**config.mk**
```make
export PLATFORM = ihp-sg13g2
export DESIGN_NAME = vending_machine_param
export DESIGN_NICKNAME = d
export VERILOG_FILES = /design/src/rtl/vending_pkg.sv /design/src/rtl/vending_coin_bank.sv /design/src/rtl/vending_machine_param.sv
export SDC_FILE = /design/constraint.sdc
export NUM_CORES = 1
export LEC_CHECK = 0
export ABC_AREA = 0
export BUFFER_PORTS_ARGS = -buffer_cell sg13g2_buf_1
export CAP_MARGIN = 20
export CORE_UTILIZATION = 35
export CTS_BUF_LIST = sg13g2_buf_8
export DETAILED_ROUTE_END_ITERATION = 7
export SETUP_SLACK_MARGIN = 0.1
export SYNTH_ARGS = -nofsm -noshare
export SYNTH_HDL_FRONTEND = slang
export SYNTH_HIERARCHICAL = 1
export SYNTH_SLANG_ARGS = --single-unit
```
**constraint.sdc**
```tcl
create_clock -name clk -period 4.2 [get_ports clk]
set_input_delay 0.21 -clock clk [delete_from_list [all_inputs] [get_ports clk]]
set_output_delay 0.21 -clock clk [all_outputs]
set_load 0.02 [all_outputs]
```
**src/rtl/vending_pkg.sv**
```systemverilog
// Shared types and helpers for the parametrised vending controller:
// service encoding, coin denominations and cost-table slicing.
package vending_pkg;

   typedef enum logic [1:0] {
      SVC_OFF  = 2'd0,
      SVC_ON   = 2'd1,
      SVC_BUSY = 2'd2
   } service_t;

   typedef enum logic [1:0] {
      C10 = 2'd0,
      C5  = 2'd1,
      C1  = 2'd2
   } coin_type_t;

   localparam int unsigned DENOM_10 = 10;
   localparam int unsigned DENOM_5  = 5;
   localparam int unsigned DENOM_1  = 1;
   localparam int          NUM_DENOM = 3;

   // Widest packed cost table the slicing helper accepts.
   localparam int COST_TABLE_MAX_W = 256;

   function automatic int unsigned denom_value(input coin_type_t c);
      case (c)
         C10:     return DENOM_10;
         C5:      return DENOM_5;
         default: return DENOM_1;
      endcase
   endfunction

   function automatic logic [31:0] cost_slice(input logic [COST_TABLE_MAX_W-1:0] table_bits,
                                              input int slice, input int val_w);
      logic [COST_TABLE_MAX_W-1:0] shifted;
      logic [31:0]                 res;
      shifted = table_bits >> (slice * val_w);
      res     = '0;
      for (int b = 0; b < 32; b++) begin
         if (b < val_w) res[b] = shifted[b];
      end
      return res;
   endfunction

endpackage

```
**src/rtl/vending_coin_bank.sv**
```systemverilog
// One denomination of the coin bank: stored-coin counter plus the
// coin-out counter that shows change dispensed for the current sale.
module vending_coin_bank
   import vending_pkg::*;
#(
   parameter int unsigned CNT_W     = 4,
   parameter int unsigned INIT_COIN = 2
) (
   input  logic             clk,
   input  logic             reset,
   input  logic             add_en,
   input  logic [1:0]       add_count,
   input  logic             dispense,
   input  logic             rollback,
   input  logic             reload,
   input  logic             clear_out,
   output logic [CNT_W-1:0] bank,
   output logic [CNT_W-1:0] out_count
);

   localparam int unsigned SUM_W = CNT_W + 1;

   logic [SUM_W-1:0] add_sum;
   logic [SUM_W-1:0] back_sum;

   assign add_sum  = {1'b0, bank} + SUM_W'(add_count);
   assign back_sum = {1'b0, bank} + {1'b0, out_count};

   // NOTE: state registers use non-blocking assignments so every flop samples pre-edge values.
   always_ff @(posedge clk) begin
      if (reset) begin
         bank      <= CNT_W'(INIT_COIN);
         out_count <= '0;
      end else if (reload) begin
         bank <= CNT_W'(INIT_COIN);
      end else if (rollback) begin
         bank      <= back_sum[CNT_W] ? '1 : back_sum[CNT_W-1:0];
         out_count <= '0;
      end else if (add_en) begin
         bank      <= add_sum[CNT_W] ? '1 : add_sum[CNT_W-1:0];
         out_count <= '0;
      end else if (dispense) begin
         bank      <= bank - CNT_W'(1);
         out_count <= out_count + CNT_W'(1);
      end else if (clear_out) begin
         out_count <= '0;
      end
   end

endmodule

```
**src/rtl/vending_machine_param.sv**
```systemverilog
// Multi-item vending controller: takes coins with a request, checks stock
// and price, pays change greedily from the coin bank, rolls back on shortage.
module vending_machine_param
   import vending_pkg::*;
#(
   parameter int                         NUM_ITEMS  = 4,
   parameter int                         VAL_W      = 8,
   parameter int                         CNT_W      = 4,
   parameter int                         INIT_COIN  = 2,
   parameter int                         INIT_STOCK = 3,
   parameter logic [NUM_ITEMS*VAL_W-1:0] COST_TABLE = {8'd25, 8'd17, 8'd12, 8'd8},
   localparam int                        ITEM_W     = $clog2(NUM_ITEMS + 1)
) (
   input  logic                 clk,
   input  logic                 reset,
   input  logic [1:0]           coin_in_10,
   input  logic [1:0]           coin_in_5,
   input  logic [1:0]           coin_in_1,
   input  logic [ITEM_W-1:0]    item_in,
   input  logic                 restock,
   output logic [CNT_W-1:0]     coin_out_10,
   output logic [CNT_W-1:0]     coin_out_5,
   output logic [CNT_W-1:0]     coin_out_1,
   output logic [ITEM_W-1:0]    item_out,
   output logic [1:0]           service_out,
   output logic [NUM_ITEMS-1:0] sold_out,
   output logic                 fault,
   output logic                 p,
   output logic                 q,
   output logic                 r
);

   localparam logic [COST_TABLE_MAX_W-1:0] COST_BITS = COST_TABLE_MAX_W'(COST_TABLE);

   service_t          state, state_n;
   coin_type_t        coin_type, coin_type_n;
   logic [VAL_W-1:0]  input_value, input_value_n, service_value, service_value_n;
   logic [ITEM_W-1:0] item_out_n;
   logic              ready, ready_n, refunding, refunding_n, fault_n, initialized;
   logic [CNT_W-1:0]  stock [NUM_ITEMS];
   logic [CNT_W-1:0]  stock_n [NUM_ITEMS];
   logic [CNT_W-1:0]  cur_stock, bank_sel;
   logic [CNT_W-1:0]  bank [NUM_DENOM];
   logic [CNT_W-1:0]  out_count [NUM_DENOM];
   logic [1:0]        coin_cnt [NUM_DENOM];
   logic [NUM_DENOM-1:0] dispense;
   logic              add_en, rollback, reload, clear_out, item_valid;
   logic [VAL_W-1:0]  d_val, out_exchange, item_cost;

   function automatic logic [VAL_W-1:0] cost_of(input logic [ITEM_W-1:0] item);
      if (item == '0 || int'(item) > NUM_ITEMS) return '0;
      return VAL_W'(cost_slice(COST_BITS, int'(item) - 1, VAL_W));
   endfunction

   assign coin_cnt[C10] = coin_in_10;
   assign coin_cnt[C5]  = coin_in_5;
   assign coin_cnt[C1]  = coin_in_1;

   for (genvar i = 0; i < NUM_DENOM; i++) begin : g_bank
      vending_coin_bank #(.CNT_W(CNT_W), .INIT_COIN(INIT_COIN)) u_bank (
         .clk       (clk),
         .reset     (reset),
         .add_en    (add_en),
         .add_count (coin_cnt[i]),
         .dispense  (dispense[i]),
         .rollback  (rollback),
         .reload    (reload),
         .clear_out (clear_out),
         .bank      (bank[i]),
         .out_count (out_count[i])
      );
   end

   assign coin_out_10 = out_count[C10];
   assign coin_out_5  = out_count[C5];
   assign coin_out_1  = out_count[C1];
   assign service_out = state;
   assign bank_sel    = bank[coin_type];
   assign d_val       = VAL_W'(denom_value(coin_type));
   assign item_cost   = cost_of(item_out);
   assign item_valid  = (item_out != '0) && (int'(item_out) <= NUM_ITEMS);

   always_comb begin
      cur_stock = '0;
      for (int i = 0; i < NUM_ITEMS; i++) begin
         sold_out[i] = (stock[i] == '0);
         if (ITEM_W'(i + 1) == item_out) cur_stock = stock[i];
      end
   end

   assign out_exchange = VAL_W'(DENOM_10) * VAL_W'(coin_out_10)
                       + VAL_W'(DENOM_5)  * VAL_W'(coin_out_5)
                       + VAL_W'(coin_out_1);

   assign p = initialized && state == SVC_OFF && !fault
            && (out_exchange + item_cost != input_value);
   assign q = initialized && state == SVC_BUSY && ready
            && (out_exchange + service_value != input_value - item_cost);
   assign r = initialized && state == SVC_ON
            && ((|coin_out_10) || (|coin_out_5) || (|coin_out_1) || service_value != '0);

   // NOTE: every signal gets a default first so no path through the case infers a latch.
   always_comb begin
      state_n         = state;
      input_value_n   = input_value;
      service_value_n = service_value;
      item_out_n      = item_out;
      ready_n         = ready;
      refunding_n     = refunding;
      coin_type_n     = coin_type;
      fault_n         = fault;
      stock_n         = stock;
      add_en          = 1'b0;
      rollback        = 1'b0;
      reload          = 1'b0;
      clear_out       = 1'b0;
      dispense        = '0;

      case (state)
         SVC_ON: begin
            if (item_in != '0) begin
               input_value_n = VAL_W'(DENOM_10 * int'(coin_in_10) + DENOM_5 * int'(coin_in_5)
                                      + int'(coin_in_1));
               add_en      = 1'b1;
               item_out_n  = item_in;
               ready_n     = 1'b0;
               refunding_n = 1'b0;
               fault_n     = 1'b0;
               coin_type_n = C10;
               state_n     = SVC_BUSY;
            end else if (restock) begin
               reload = 1'b1;
               for (int i = 0; i < NUM_ITEMS; i++) stock_n[i] = CNT_W'(INIT_STOCK);
            end
         end
         SVC_BUSY: begin
            if (!ready) begin
               if (!item_valid || cur_stock == '0 || input_value < item_cost) begin
                  service_value_n = input_value;
                  item_out_n      = '0;
                  refunding_n     = 1'b1;
               end else begin
                  service_value_n = input_value - item_cost;
               end
               ready_n = 1'b1;
            end else if (service_value >= d_val && bank_sel != '0) begin
               dispense[coin_type] = 1'b1;
               service_value_n     = service_value - d_val;
            end else if (coin_type == C10) begin
               coin_type_n = C5;
            end else if (coin_type == C5) begin
               coin_type_n = C1;
            end else if (service_value == '0) begin
               state_n = SVC_OFF;
               for (int i = 0; i < NUM_ITEMS; i++) begin
                  if (ITEM_W'(i + 1) == item_out) stock_n[i] = stock[i] - CNT_W'(1);
               end
            end else if (!refunding) begin
               // Not enough 1-coins for the change: give everything back instead.
               rollback        = 1'b1;
               service_value_n = input_value;
               item_out_n      = '0;
               refunding_n     = 1'b1;
               coin_type_n     = C10;
            end else begin
               state_n = SVC_OFF;
               fault_n = 1'b1;
            end
         end
         SVC_OFF: begin
            clear_out       = 1'b1;
            item_out_n      = '0;
            fault_n         = 1'b0;
            service_value_n = '0;
            state_n         = SVC_ON;
         end
         default: state_n = SVC_ON;
      endcase
   end

   always_ff @(posedge clk) begin
      if (reset) begin
         state         <= SVC_ON;
         input_value   <= '0;
         service_value <= '0;
         item_out      <= '0;
         ready         <= 1'b0;
         refunding     <= 1'b0;
         coin_type     <= C10;
         fault         <= 1'b0;
         initialized   <= 1'b1;
         // NOTE: the stock table is a handful of counters with a defined power-up value, so it is reset like any register.
         for (int i = 0; i < NUM_ITEMS; i++) stock[i] <= CNT_W'(INIT_STOCK);
      end else begin
         state         <= state_n;
         input_value   <= input_value_n;
         service_value <= service_value_n;
         item_out      <= item_out_n;
         ready         <= ready_n;
         refunding     <= refunding_n;
         coin_type     <= coin_type_n;
         fault         <= fault_n;
         stock         <= stock_n;
      end
   end

endmodule

```
==> flow_summary.yaml, run 1 <==
cts:
  clk-insertion-delay-late_ps: 230
  ctsResizeCount: 0
  clock_sinks: 64
  clk_pin_slew_ps: 30
  cts_made_buffers: 17
  cts_tree: "done"
  cts_hold_buf: 0
  root_buffer: "buf_8"
  h-tree-depth: 4
  clock_path_buffers: 2
  postCtsSetupRepairBufs: 0
grt:
  grt_pass1_vias: 7631
  grt_pass1_wl_mm: 46.02
  grt_overflow: 0
  antenna_found_initial: 0
  grt_usage_pct: 6.950
  grt_max_degree: 17
final_layout:
  n_antenna_cell: 0
  fillCellCount: 2540
  multi_input_area_sq_um: 8958
  layout-drive-gt1-share_pct: 2.604
  seq_area_sq_um: 3135
  postLayoutCoreUtil_pct: 37.74
  area_growth_pct: 5.923
  fin_nets: 1243
sta:
  setup_ws_ps: 968.3
  max_slew_margin_pct: 78.13
  rsz0062_at_grt: "false"
  hold_viol_final: 0
  fmax_mhz: 309.4
  report.final.slew_viol_count: 0
  period_minus_slack_ps: 3232
  period_share_pct: 76.95
  fanout_violations: 1
  setup-violations-final: 0
  fin_skew_ps: 11.84
  tightestPinTransition_ps: 548.3
  fin_setup_tns_ps: 0
setup_path:
  arrival_ps: 3020
  path_cells: "xor2_1 -> xnor2_1 -> mux2_1 -> nor4_1 -> xnor2_1 -> xnor2_1 -> xnor2_1 -> nand3b_1 -> o21ai_1 -> a22oi_1 -> nor4_1 -> nor4_1 -> buf_1"
  path_buf_inv: 1
  worst_setup_path_end_kind: "primary output"
  cpMostUsedCell: "xnor2_1"
  crit_path_max_fanout: 8
  cp-start-kind: "flop"
  crit_required_ps: 3990
  cpPeakStageDelay_ps: 350
  reg2reg_depth: 18
  critPathSlowestCell: "nor4_1"
  crit_type: "flop to primary output"
  cp.depth: 13
  rrSetupSlack_ps: 1490
  crit_family: "XOR/XNOR gates"
route:
  vias: 7842
  ant_nets: 0
  drt_iter0_markers: 528
  dr_wl_metal4_um: 969
  metal3WireLength_mm: 11.97
  avgViaCountPerCell: 6.381
  drc: 0
  post_drt_wl_per_cell_um: 22.62
  top_layer: "Metal5"
  drt-metal2-wl_mm: 14.86
  drtPass1Iterations: 4
  drt_wl_total_mm: 27.80
logic_synthesis:
  syn_avg_cell_area_sq_um: 12.18
  synthCells: 1102
  ys_ff_latch: 64
  seq_area_frac_synth_pct: 23.37
  yosysWarnings: 6
  syn-cell-area_sq_um: 13420
  ys_types: 39
pwr:
  finalPower_w: 0.001865
  power.internal_w: 0.001345
  vdd_ir_drop_max_mv: 4.538
  p_sw_w: 0.0005184
  combPwrFrac_pct: 26.0
  power.leakage_nw: 1499
  p_per_area_nw_per_um2: 131.2
  power_frac_seq_pct: 48.5
  p_clk_share_pct: 25.5
  switching_share_pct: 27.80
floorplanning:
  core_sq_um: 37660
  fp.dieW_um: 230.8
  nWellTaps: 0
  die_h_um: 230.8
  io_pins: 37
  dieArea_sq_um: 53270
  initial_core_util_pct: 35.63
  num_rows: 51
place:
  dpl_worst_slack_ps: 1232
  gp_congestion: 0.4651
  port_buffers: 36
  dpl.hpwl_mm: 22.27
run:
  cap_violations: 0
status:
  outcome: "finished, violations left"
  violations: "fanout limit"
hold_path:
  holdPathStages: 3
  hp-class: "input pin to flop"
-- stage by stage --
step	hold WS, ps	cell area [sq um]	instances
final	175.7	14210	1229
after global routing	144.1	14210	1229
after CTS	140.8	14210	1229
after detailed placement	301.5	13810	1212
after global placement	293.6	13810	1212
after floorplan	262.7	13850	1162
-- registers in the layout (all words and copies together) (netlist names) --
signal,flops
coin_type,2
fault,1
g_bank.u_bank/bank,12
g_bank.u_bank/out_count,12
input_value,6
item_out,3
ready,1
refunding,1
service_out,2
service_value,8
stock,16
-- layout make-up --
cell class / instances / share of cell area, %
Clock buffer: 17 / 2.821
Inverter: 54 / 2.081
Multi-Input combinational cell: 898 / 63.03
Sequential cell: 64 / 22.06
Tie cell: 64 / 3.268
Timing Repair Buffer: 132 / 6.741
-- Yosys cell counts --
cell type / count / area (sq um)
mux2_2: 3 / 59.88
mux2_1: 13 / 235.9
a21o_1: 31 / 393.7
nor4_2: 1 / 21.77
nor2b_1: 20 / 181.4
nand2_1: 73 / 529.8
nor3_2: 2 / 32.66
nor4_1: 38 / 413.7
dfrbpq_1: 64 / 3135
or2_1: 15 / 136.1
or3_1: 8 / 101.6
inv_1: 53 / 288.5
nand3_1: 38 / 344.7
a22oi_1: 35 / 379.7
nand3b_1: 7 / 88.91
nor3_1: 59 / 535.2
a21oi_2: 2 / 29.03
nor2_1: 128 / 929.0
inv_2: 1 / 7.258
buf_1: 47 / 341.1
buf_2: 8 / 72.58
xor2_1: 17 / 246.8
and4_1: 2 / 29.03
or2_2: 2 / 21.77
and2_1: 31 / 281.2
nand4_1: 9 / 97.98
or4_1: 2 / 29.03
nor2_2: 3 / 32.66
buf_4: 8 / 116.1
tiehi: 4 / 29.03
a221oi_1: 23 / 333.8
buf_16: 1 / 45.36
o21ai_1: 106 / 961.6
a21oi_1: 100 / 907.2
and3_1: 10 / 127.0
nand2b_1: 49 / 444.5
buf_8: 18 / 424.6
xnor2_1: 70 / 1016
nand2b_2: 1 / 14.52
-- routing by layer --
metal / GRT usage, % / vias up
Metal1: - / 4078
Metal2: 17.75 / 3551
Metal3: 10.77 / 211
Metal4: 0.02439 / 2
Metal5: 0 / -
-- power by group through the flow --
stage,clock (W),sequential (W),combinational (W)
floorplan,0,0.000894,0.000419
global placement,0,0.000910,0.000477
detailed placement,0,0.000910,0.000478
CTS,0.000485,0.000903,0.000481
global route,0.000509,0.000909,0.000543
finish,0.000476,0.000904,0.000486
-- cell usage in the layout (no fill, tap or decap), drive strengths merged --
master / instances
nand2b: 50
tiehi: 64
or2: 17
inv: 54
buf: 149
nor3: 61
nor2b: 20
xnor2: 70
nand3b: 7
nor2: 131
a21o: 31
or3: 8
and2: 31
nand2: 73
a22oi: 35
nand4: 9
nand3: 38
nor4: 39
o21ai: 106
and3: 10
and4: 2
a21oi: 102
mux2: 16
a221oi: 23
dfrbpq: 64
or4: 2
xor2: 17
-- tightest hold or removal path, cell delays in order --
cell     delay, ps
buf_1           60
nand3_1         40
a21oi_1         60
-- cells by family (layout without fill, tap and decap cells) --
| family | after synthesis | in the layout | synth area share, % |
|---|---|---|---|
| other | 4 | 64 | 0.2164 |
| AO/OA/AOI/OAI | 297 | 297 | 22.40 |
| XOR/XNOR | 87 | 87 | 9.413 |
| flip-flops | 64 | 64 | 23.37 |
| multiplexers | 16 | 16 | 2.204 |
| AND/OR/NAND/NOR | 498 | 498 | 32.74 |
| buffers and inverters | 136 | 203 | 9.656 |
-- final timing paths --
kind                              end                     startpoint
max                                 p  g_bank[1].u_bank/out_count[3]
min reg2reg                  stock[7]                       stock[7]
min                       item_out[0]                     item_in[0]
max reg2reg  g_bank[1].u_bank/bank[0]               service_value[1]
No activity file was read; power rests on OpenSTA's default activity.
==> inputs of run 2 (changes only) <==
--- a/config.mk
+++ b/config.mk
@@ -5,7 +5,7 @@
 export SDC_FILE = /design/constraint.sdc
 export NUM_CORES = 1
 export LEC_CHECK = 0
-export ABC_AREA = 0
+export ABC_AREA = 1
 export BUFFER_PORTS_ARGS = -buffer_cell sg13g2_buf_1
 export CAP_MARGIN = 20
 export CORE_UTILIZATION = 35
==> constraint.sdc (replaced) <==
create_clock -name clk -period 3.35 [get_ports clk]
set_input_delay 0.1675 -clock clk [delete_from_list [all_inputs] [get_ports clk]]
set_output_delay 0.1675 -clock clk [all_outputs]
set_load 0.02 [all_outputs]
==> run 2 against run 1 <==
  * The flow still finishes with violations (fanout limit)
  * Sequential cell count stayed put
  * Area after synthesis fell by 20%
  * Global-route usage shrank 0.22 points
  * Final cell count shrank 14%
  * Sequential power is 31% higher
  * Clock-buffer cell count is the same
  * Design area is 16% lower
  * Worst setup slack got worse by 380 ps
  * Core utilization grew 2.4 points
  * Largest cell class unchanged
==> flow_summary.yaml, run 2 <==
grt:
  metal2_usage_pct: 17.11
  grt_overflow: 0
  grt_pass1_vias: 6040
  antenna_found_initial: 0
  use_metal3_pct: 10.53
  grt_usage_pct: 6.732
  use_metal4_pct: 0
  grt_pass1_wl_mm: 35.53
  busiest_layer: "Metal2"
  grt_max_degree: 17
logic_synthesis:
  synthCells: 936
  syn-cell-area_sq_um: 10740
  synth.cells.most_frequent: "nand2_1, inv_1, nor2_1"
  synth_top_area_share_pct: 29.20
  yosysWarnings: 6
  ys_types: 33
  yosys.area.top_type: "dfrbpq_1"
  synth-main-ff-cell: "dfrbpq_1"
  yosysMostFrequentCell: "nand2_1"
  seq_area_frac_synth_pct: 29.20
  ys_ff_latch: 64
  syn_avg_cell_area_sq_um: 11.47
  synthTopCellsByArea: "dfrbpq_1, nand2_1, nor2_1"
floorplanning:
  initial_core_util_pct: 36.12
  nWellTaps: 0
  fp.dieW_um: 210.1
  die_h_um: 210.1
  dieArea_sq_um: 44160
  num_rows: 45
  core_sq_um: 29720
  io_pins: 37
status:
  outcome: "finished, violations left"
  violations: "fanout limit"
sta:
  fmax_mhz: 362.3
  period_minus_slack_ps: 2760
  fin_setup_tns_ps: 0
  fanout_violations: 1
  setup-violations-final: 0
  report.final.slew_viol_count: 0
  hold_slack_ps: 152.7
  tightestPinTransition_ps: 655.1
  rsz0062_at_grt: "false"
  max_slew_margin_pct: 73.87
  hold_viol_final: 0
  fin_skew_ps: 4.501
  period_share_pct: 82.40
cts:
  clk-insertion-delay-late_ps: 230
  cts_hold_buf: 0
  cts_tree: "done"
  cts_made_buffers: 17
  ctsResizeCount: 0
  clock_sinks: 64
  clock_path_buffers: 2
  postCtsSetupRepairBufs: 0
  root_buffer: "buf_8"
  clk_pin_slew_ps: 30
  h-tree-depth: 4
setup_path:
  crit_family: "XOR/XNOR gates"
  worst_setup_path_end_kind: "primary output"
  crit_type: "flop to primary output"
  rrSetupSlack_ps: 890
  cpMostUsedCell: "xnor2_1"
  cp-start-kind: "flop"
  arrival_ps: 2590
  cpPeakStageDelay_ps: 250
  crit_path_max_fanout: 6
  crit_required_ps: 3180
  critPathSlowestCell: "dfrbpq_1"
  path_cells: "buf_1 -> xnor2_1 -> xnor2_1 -> xnor2_1 -> xor2_1 -> xor2_1 -> xor2_1 -> nor2_2 -> o21ai_1 -> nand2_1 -> nand2_2 -> nand2_2 -> nand2_2 -> xnor2_1 -> nand2_1 -> nor2b_1 -> nor2b_2 -> buf_1"
  path_buf_inv: 2
pwr:
  p_clk_share_pct: 24.7
  finalPower_w: 0.002397
  vdd_ir_drop_max_mv: 6.191
  combPwrFrac_pct: 26.3
  switching_share_pct: 28.74
  p_sw_w: 0.0006889
  power.leakage_nw: 1132
  power_frac_seq_pct: 49.0
  power.internal_w: 0.001707
  p_per_area_nw_per_um2: 201.1
final_layout:
  top_register: "stock"
  postLayoutCoreUtil_pct: 40.10
  fin_cells: 1063
  layout_common_cells: "nand2_1, inv_1, nor2_1"
  area_growth_pct: 11.02
  fin_nets: 1077
  reg_top3: "stock: 16 flops, g_bank.u_bank/bank: 12 flops, g_bank.u_bank/out_count: 12 flops"
  n_antenna_cell: 0
  layout_commonest_cell: "nand2_1"
  largest_reg_flops: 16
  layout-drive-gt1-share_pct: 7.526
place:
  dpl.hpwl_mm: 17.80
  port_buffers: 36
  gp_congestion: 0.4659
  placed_cells: 1046
run:
  cap_violations: 0
route:
  drtPass1Iterations: 4
  post_drt_wl_per_cell_um: 20.33
  drt_iter0_markers: 306
  drt_wl_total_mm: 21.61
  drc: 0
  ant_nets: 0
  avgViaCountPerCell: 5.701
  vias: 6060
hold_path:
  hp-class: "input pin to flop"
-- run 2: changes by cell type after synthesis, sizes merged, moves of 30 or more --
cell and change:
inv +71, a22oi -30, o21ai -32, buf -73, a21o -30, nand2 +113
nand2b -36
-- run 2: worst paths after layout --
kind	cells after the start	to	start
min reg2reg	2	stock[6]	stock[6]
min	3	item_out[1]	item_in[1]
max reg2reg	19	g_bank[2].u_bank/out_count[3]	coin_type[0]
max	18	q	g_bank[0].u_bank/out_count[3]
-- run 2: through the flow --
step | cell area [sq um] | setup slack [ps]
after global routing | 11920 | 211.8
final | 11920 | 589.7
after detailed placement | 11520 | 820.6
after floorplan | 11170 | 1187
after CTS | 11920 | 560.3
after global placement | 11520 | 915.9
-- run 2: worst min-delay path: stages --
cell and delay, ps:
buf_1 60, a21oi_1 80, nor3_1 40
-- run 2: final cells by class --
type                            instances  area [sq um]
Clock buffer                           17         401.0
Fill cell                            2008         17800
Tie cell                               64         464.5
Inverter                              125         694.9
Timing Repair Buffer                   59         428.2
Sequential cell                        64          3135
Multi-Input combinational cell        734          6795
-- run 2: routing by layer --
| layer | wire length (um) | share of wire (%) |
|---|---|---|
| Metal2 | 11790 | 55 |
| Metal3 | 9310 | 43 |
| Metal4 | 479 | 2.2 |
| Metal5 | 26 | 0.12 |
-- run 2: cells by family (layout without fill, tap and decap cells) --
group,Yosys count,after routing,synth area share (%)
AND/OR/NAND/NOR,483,483,37.91
buffers and inverters,134,201,7.234
flip-flops,64,64,29.20
AO/OA/AOI/OAI,180,180,15.78
XOR/XNOR,71,71,9.600
other,4,64,0.2704
-- run 2: power by group through the flow --
stage	clock network (W)	registers, W	logic [W]
2_1_floorplan	0	0.00117	0.000486
3_3_place_gp	0	0.00119	0.000618
3_5_place_dp	0	0.00118	0.000623
4_1_cts	0.000605	0.00118	0.000625
5_1_grt	0.000631	0.00118	0.000712
6_report	0.000592	0.00118	0.000630
==> inputs of run 3 (changes only) <==
==> constraint.sdc (replaced) <==
create_clock -name clk -period 2.85 [get_ports clk]
set_input_delay 0.1425 -clock clk [delete_from_list [all_inputs] [get_ports clk]]
set_output_delay 0.1425 -clock clk [all_outputs]
set_load 0.02 [all_outputs]
==> run 3 against run 2 <==
  * The run still ends with fanout limit unresolved
  * Combinational power up 18%
  * Global-route usage unchanged
  * Die area unchanged
  * Sequential cell count unchanged
  * Sequential share of layout area decreased by 0.15 points
  * Sequential power rose by 17%
  * Highest routed layer is now Metal4
==> flow_summary.yaml, run 3 (synthesized netlist as in run 2, its figures left out) <==
final_layout:
  multi_input_area_sq_um: 6819
  n_antenna_cell: 0
  reg_top3: "stock: 16 flops, g_bank.u_bank/bank: 12 flops, g_bank.u_bank/out_count: 12 flops"
  top_register: "stock"
  seq_area_sq_um: 3148
  layout_common_cells: "nand2_1, inv_1, nor2_1"
  layout-drive-gt1-share_pct: 9.142
  layout_commonest_cell: "nand2_1"
  fillCellCount: 1995
  largest_reg_flops: 16
  fin_nets: 1086
  area_growth_pct: 12.10
setup_path:
  crit_type: "flop to primary output"
  worst_setup_path_end_kind: "primary output"
  crit_required_ps: 2710
  crit_start: "g_bank[1].u_bank/out_count[2]"
  cpMostUsedCell: "xnor2_1"
  critPathSlowestCell: "dfrbpq_2"
  path_cells: "inv_2 -> nand2_1 -> nand3_1 -> nand2_2 -> xor2_1 -> xnor2_1 -> xnor2_1 -> buf_2 -> xnor2_1 -> a21oi_1 -> o21ai_1 -> xnor2_1 -> xnor2_1 -> nor4_1 -> o21ai_1 -> nor2_1 -> nor2b_1 -> buf_1"
  cpPeakStageDelay_ps: 220
  arrival_ps: 2330
  cp-start-kind: "flop"
  crit_path_max_fanout: 5
  timing.rr.start: "coin_type[0]"
pwr:
  power.internal_w: 0.002008
  p_clk_share_pct: 24.5
  combPwrFrac_pct: 26.3
  finalPower_w: 0.002815
  power_frac_seq_pct: 49.1
  vdd_ir_drop_max_mv: 3.749
  p_per_area_nw_per_um2: 233.9
  switching_share_pct: 28.63
  p_sw_w: 0.0008061
  power.leakage_nw: 1128
grt:
  grt_max_degree: 17
  grt_overflow: 0
  busiest_layer: "Metal2"
  use_metal4_pct: 0
  grt_usage_pct: 6.732
  use_metal3_pct: 10.62
  grt_pass1_vias: 6010
  antenna_found_initial: 0
  metal2_usage_pct: 16.99
  grt_pass1_wl_mm: 35.37
sta:
  period_minus_slack_ps: 2477
  hold_viol_final: 0
  fmax_mhz: 403.8
  fin_setup_tns_ps: 0
  setup-violations-final: 0
  period_share_pct: 86.90
  rsz0062_at_grt: "false"
  fin_skew_ps: 6.648
  fanout_violations: 1
  max_slew_margin_pct: 76.64
  tightestPinTransition_ps: 585.7
  report.final.slew_viol_count: 0
floorplanning:
  nWellTaps: 0
  initial_core_util_pct: 36.12
  fp.dieW_um: 210.1
  core_sq_um: 29720
  num_rows: 45
  dieArea_sq_um: 44160
  io_pins: 37
  die_h_um: 210.1
place:
  gp_congestion: 0.4626
  port_buffers: 36
  dpl.hpwl_mm: 17.61
route:
  drt_wl_total_mm: 21.51
  ant_nets: 0
  avgViaCountPerCell: 5.653
  drc: 0
  vias: 6060
  drtPass1Iterations: 4
  post_drt_wl_per_cell_um: 20.07
  drt_iter0_markers: 281
cts:
  cts_tree: "done"
  clock_sinks: 64
  clk-insertion-delay-late_ps: 230
  root_buffer: "buf_8"
  cts_made_buffers: 17
  clk_pin_slew_ps: 30
  clock_path_buffers: 2
  h-tree-depth: 4
hold_path:
  hp-class: "input pin to flop"
  hp-start: "reset"
status:
  violations: "fanout limit"
  outcome: "finished, violations left"
run:
  cap_violations: 0
==> run 3: cell types whose count changed in the layout (fill, tap and decap cells not counted) <==
| cell | change |
|---|---|
| buf_2 | +4 |
| nand2_1 | -3 |
| a21oi_1 | -1 |
| dfrbpq_2 | +7 |
| nor2_1 | -1 |
| nand2_2 | +3 |
| nor2_2 | +1 |
| buf_1 | +4 |
| buf_4 | +1 |
| dfrbpq_1 | -7 |
| a21oi_2 | +1 |
| nor2b_2 | +1 |
| nor2b_1 | -1 |
==> run 3: layer usage <==
| layer | routed length [um] | up-vias |
|---|---|---|
| Metal1 | - | 3294 |
| Metal3 | 9209 | 94 |
| Metal5 | 0 | - |
| Metal4 | 487 | 0 |
| Metal2 | 11820 | 2672 |
==> run 3: area by class of cell <==
class                           instances  area share (%)
Sequential cell                        64           26.16
Clock buffer                           17           3.332
Tie cell                               64           3.859
Inverter                              125           5.774
Multi-Input combinational cell        734           56.66
Timing Repair Buffer                   68           4.221
==> run 3: timing repair <==
item | CTS | global route
setup buffers | 0 | 6
hold buffers | 0 | 0
endpoints found under the hold margin | 0 | 0
endpoints found under the setup margin | 0 | 2
resized for setup | 0 | 17
==> run 3: stage by stage <==
step	hold WS [ps]	worst slack [ps]	area (sq um)	utilization [%]	instances
after detailed placement	294.2	442.9	11540	38.83	1049
after global placement	293.0	515.3	11540	38.83	1049
after CTS	85.56	211.8	11940	40.18	1066
after global routing	91.66	92.16	12030	40.49	1072
after floorplan	201.2	711.9	11170	-	996
final	95.93	373.4	12030	40.49	1072
==> run 3: path summary, 6_finish.rpt <==
| path | end | slack [ps] | depth (start not counted) |
|---|---|---|---|
| worst max register to register | g_bank[2].u_bank/out_count[3] | 410 | 19 |
| worst min-delay path | input_value[4] | 100 | 2 |
| worst max-delay path | p | 370 | 18 |
| worst min register to register | stock[11] | 300 | 2 |
==> run 3: power by group through the flow <==
| stage | logic, W | registers [W] | clock network, W |
|---|---|---|---|
| 6_report | 0.000742 | 0.00138 | 0.000691 |
| 5_1_grt | 0.000841 | 0.00139 | 0.000738 |
| 4_1_cts | 0.000739 | 0.00138 | 0.000707 |
| 3_5_place_dp | 0.000736 | 0.00139 | 0 |
| 3_3_place_gp | 0.000730 | 0.00139 | 0 |
| 2_1_floorplan | 0.000571 | 0.00137 | 0 |
==> run 3: critical path: cells and delay by family (launching register included) <==
family | cells | cell delay [ps]
xor+xnor | 6 | 720
simple gates | 6 | 510
buf+inv | 3 | 280
compound gates | 3 | 380
flops | 1 | 220
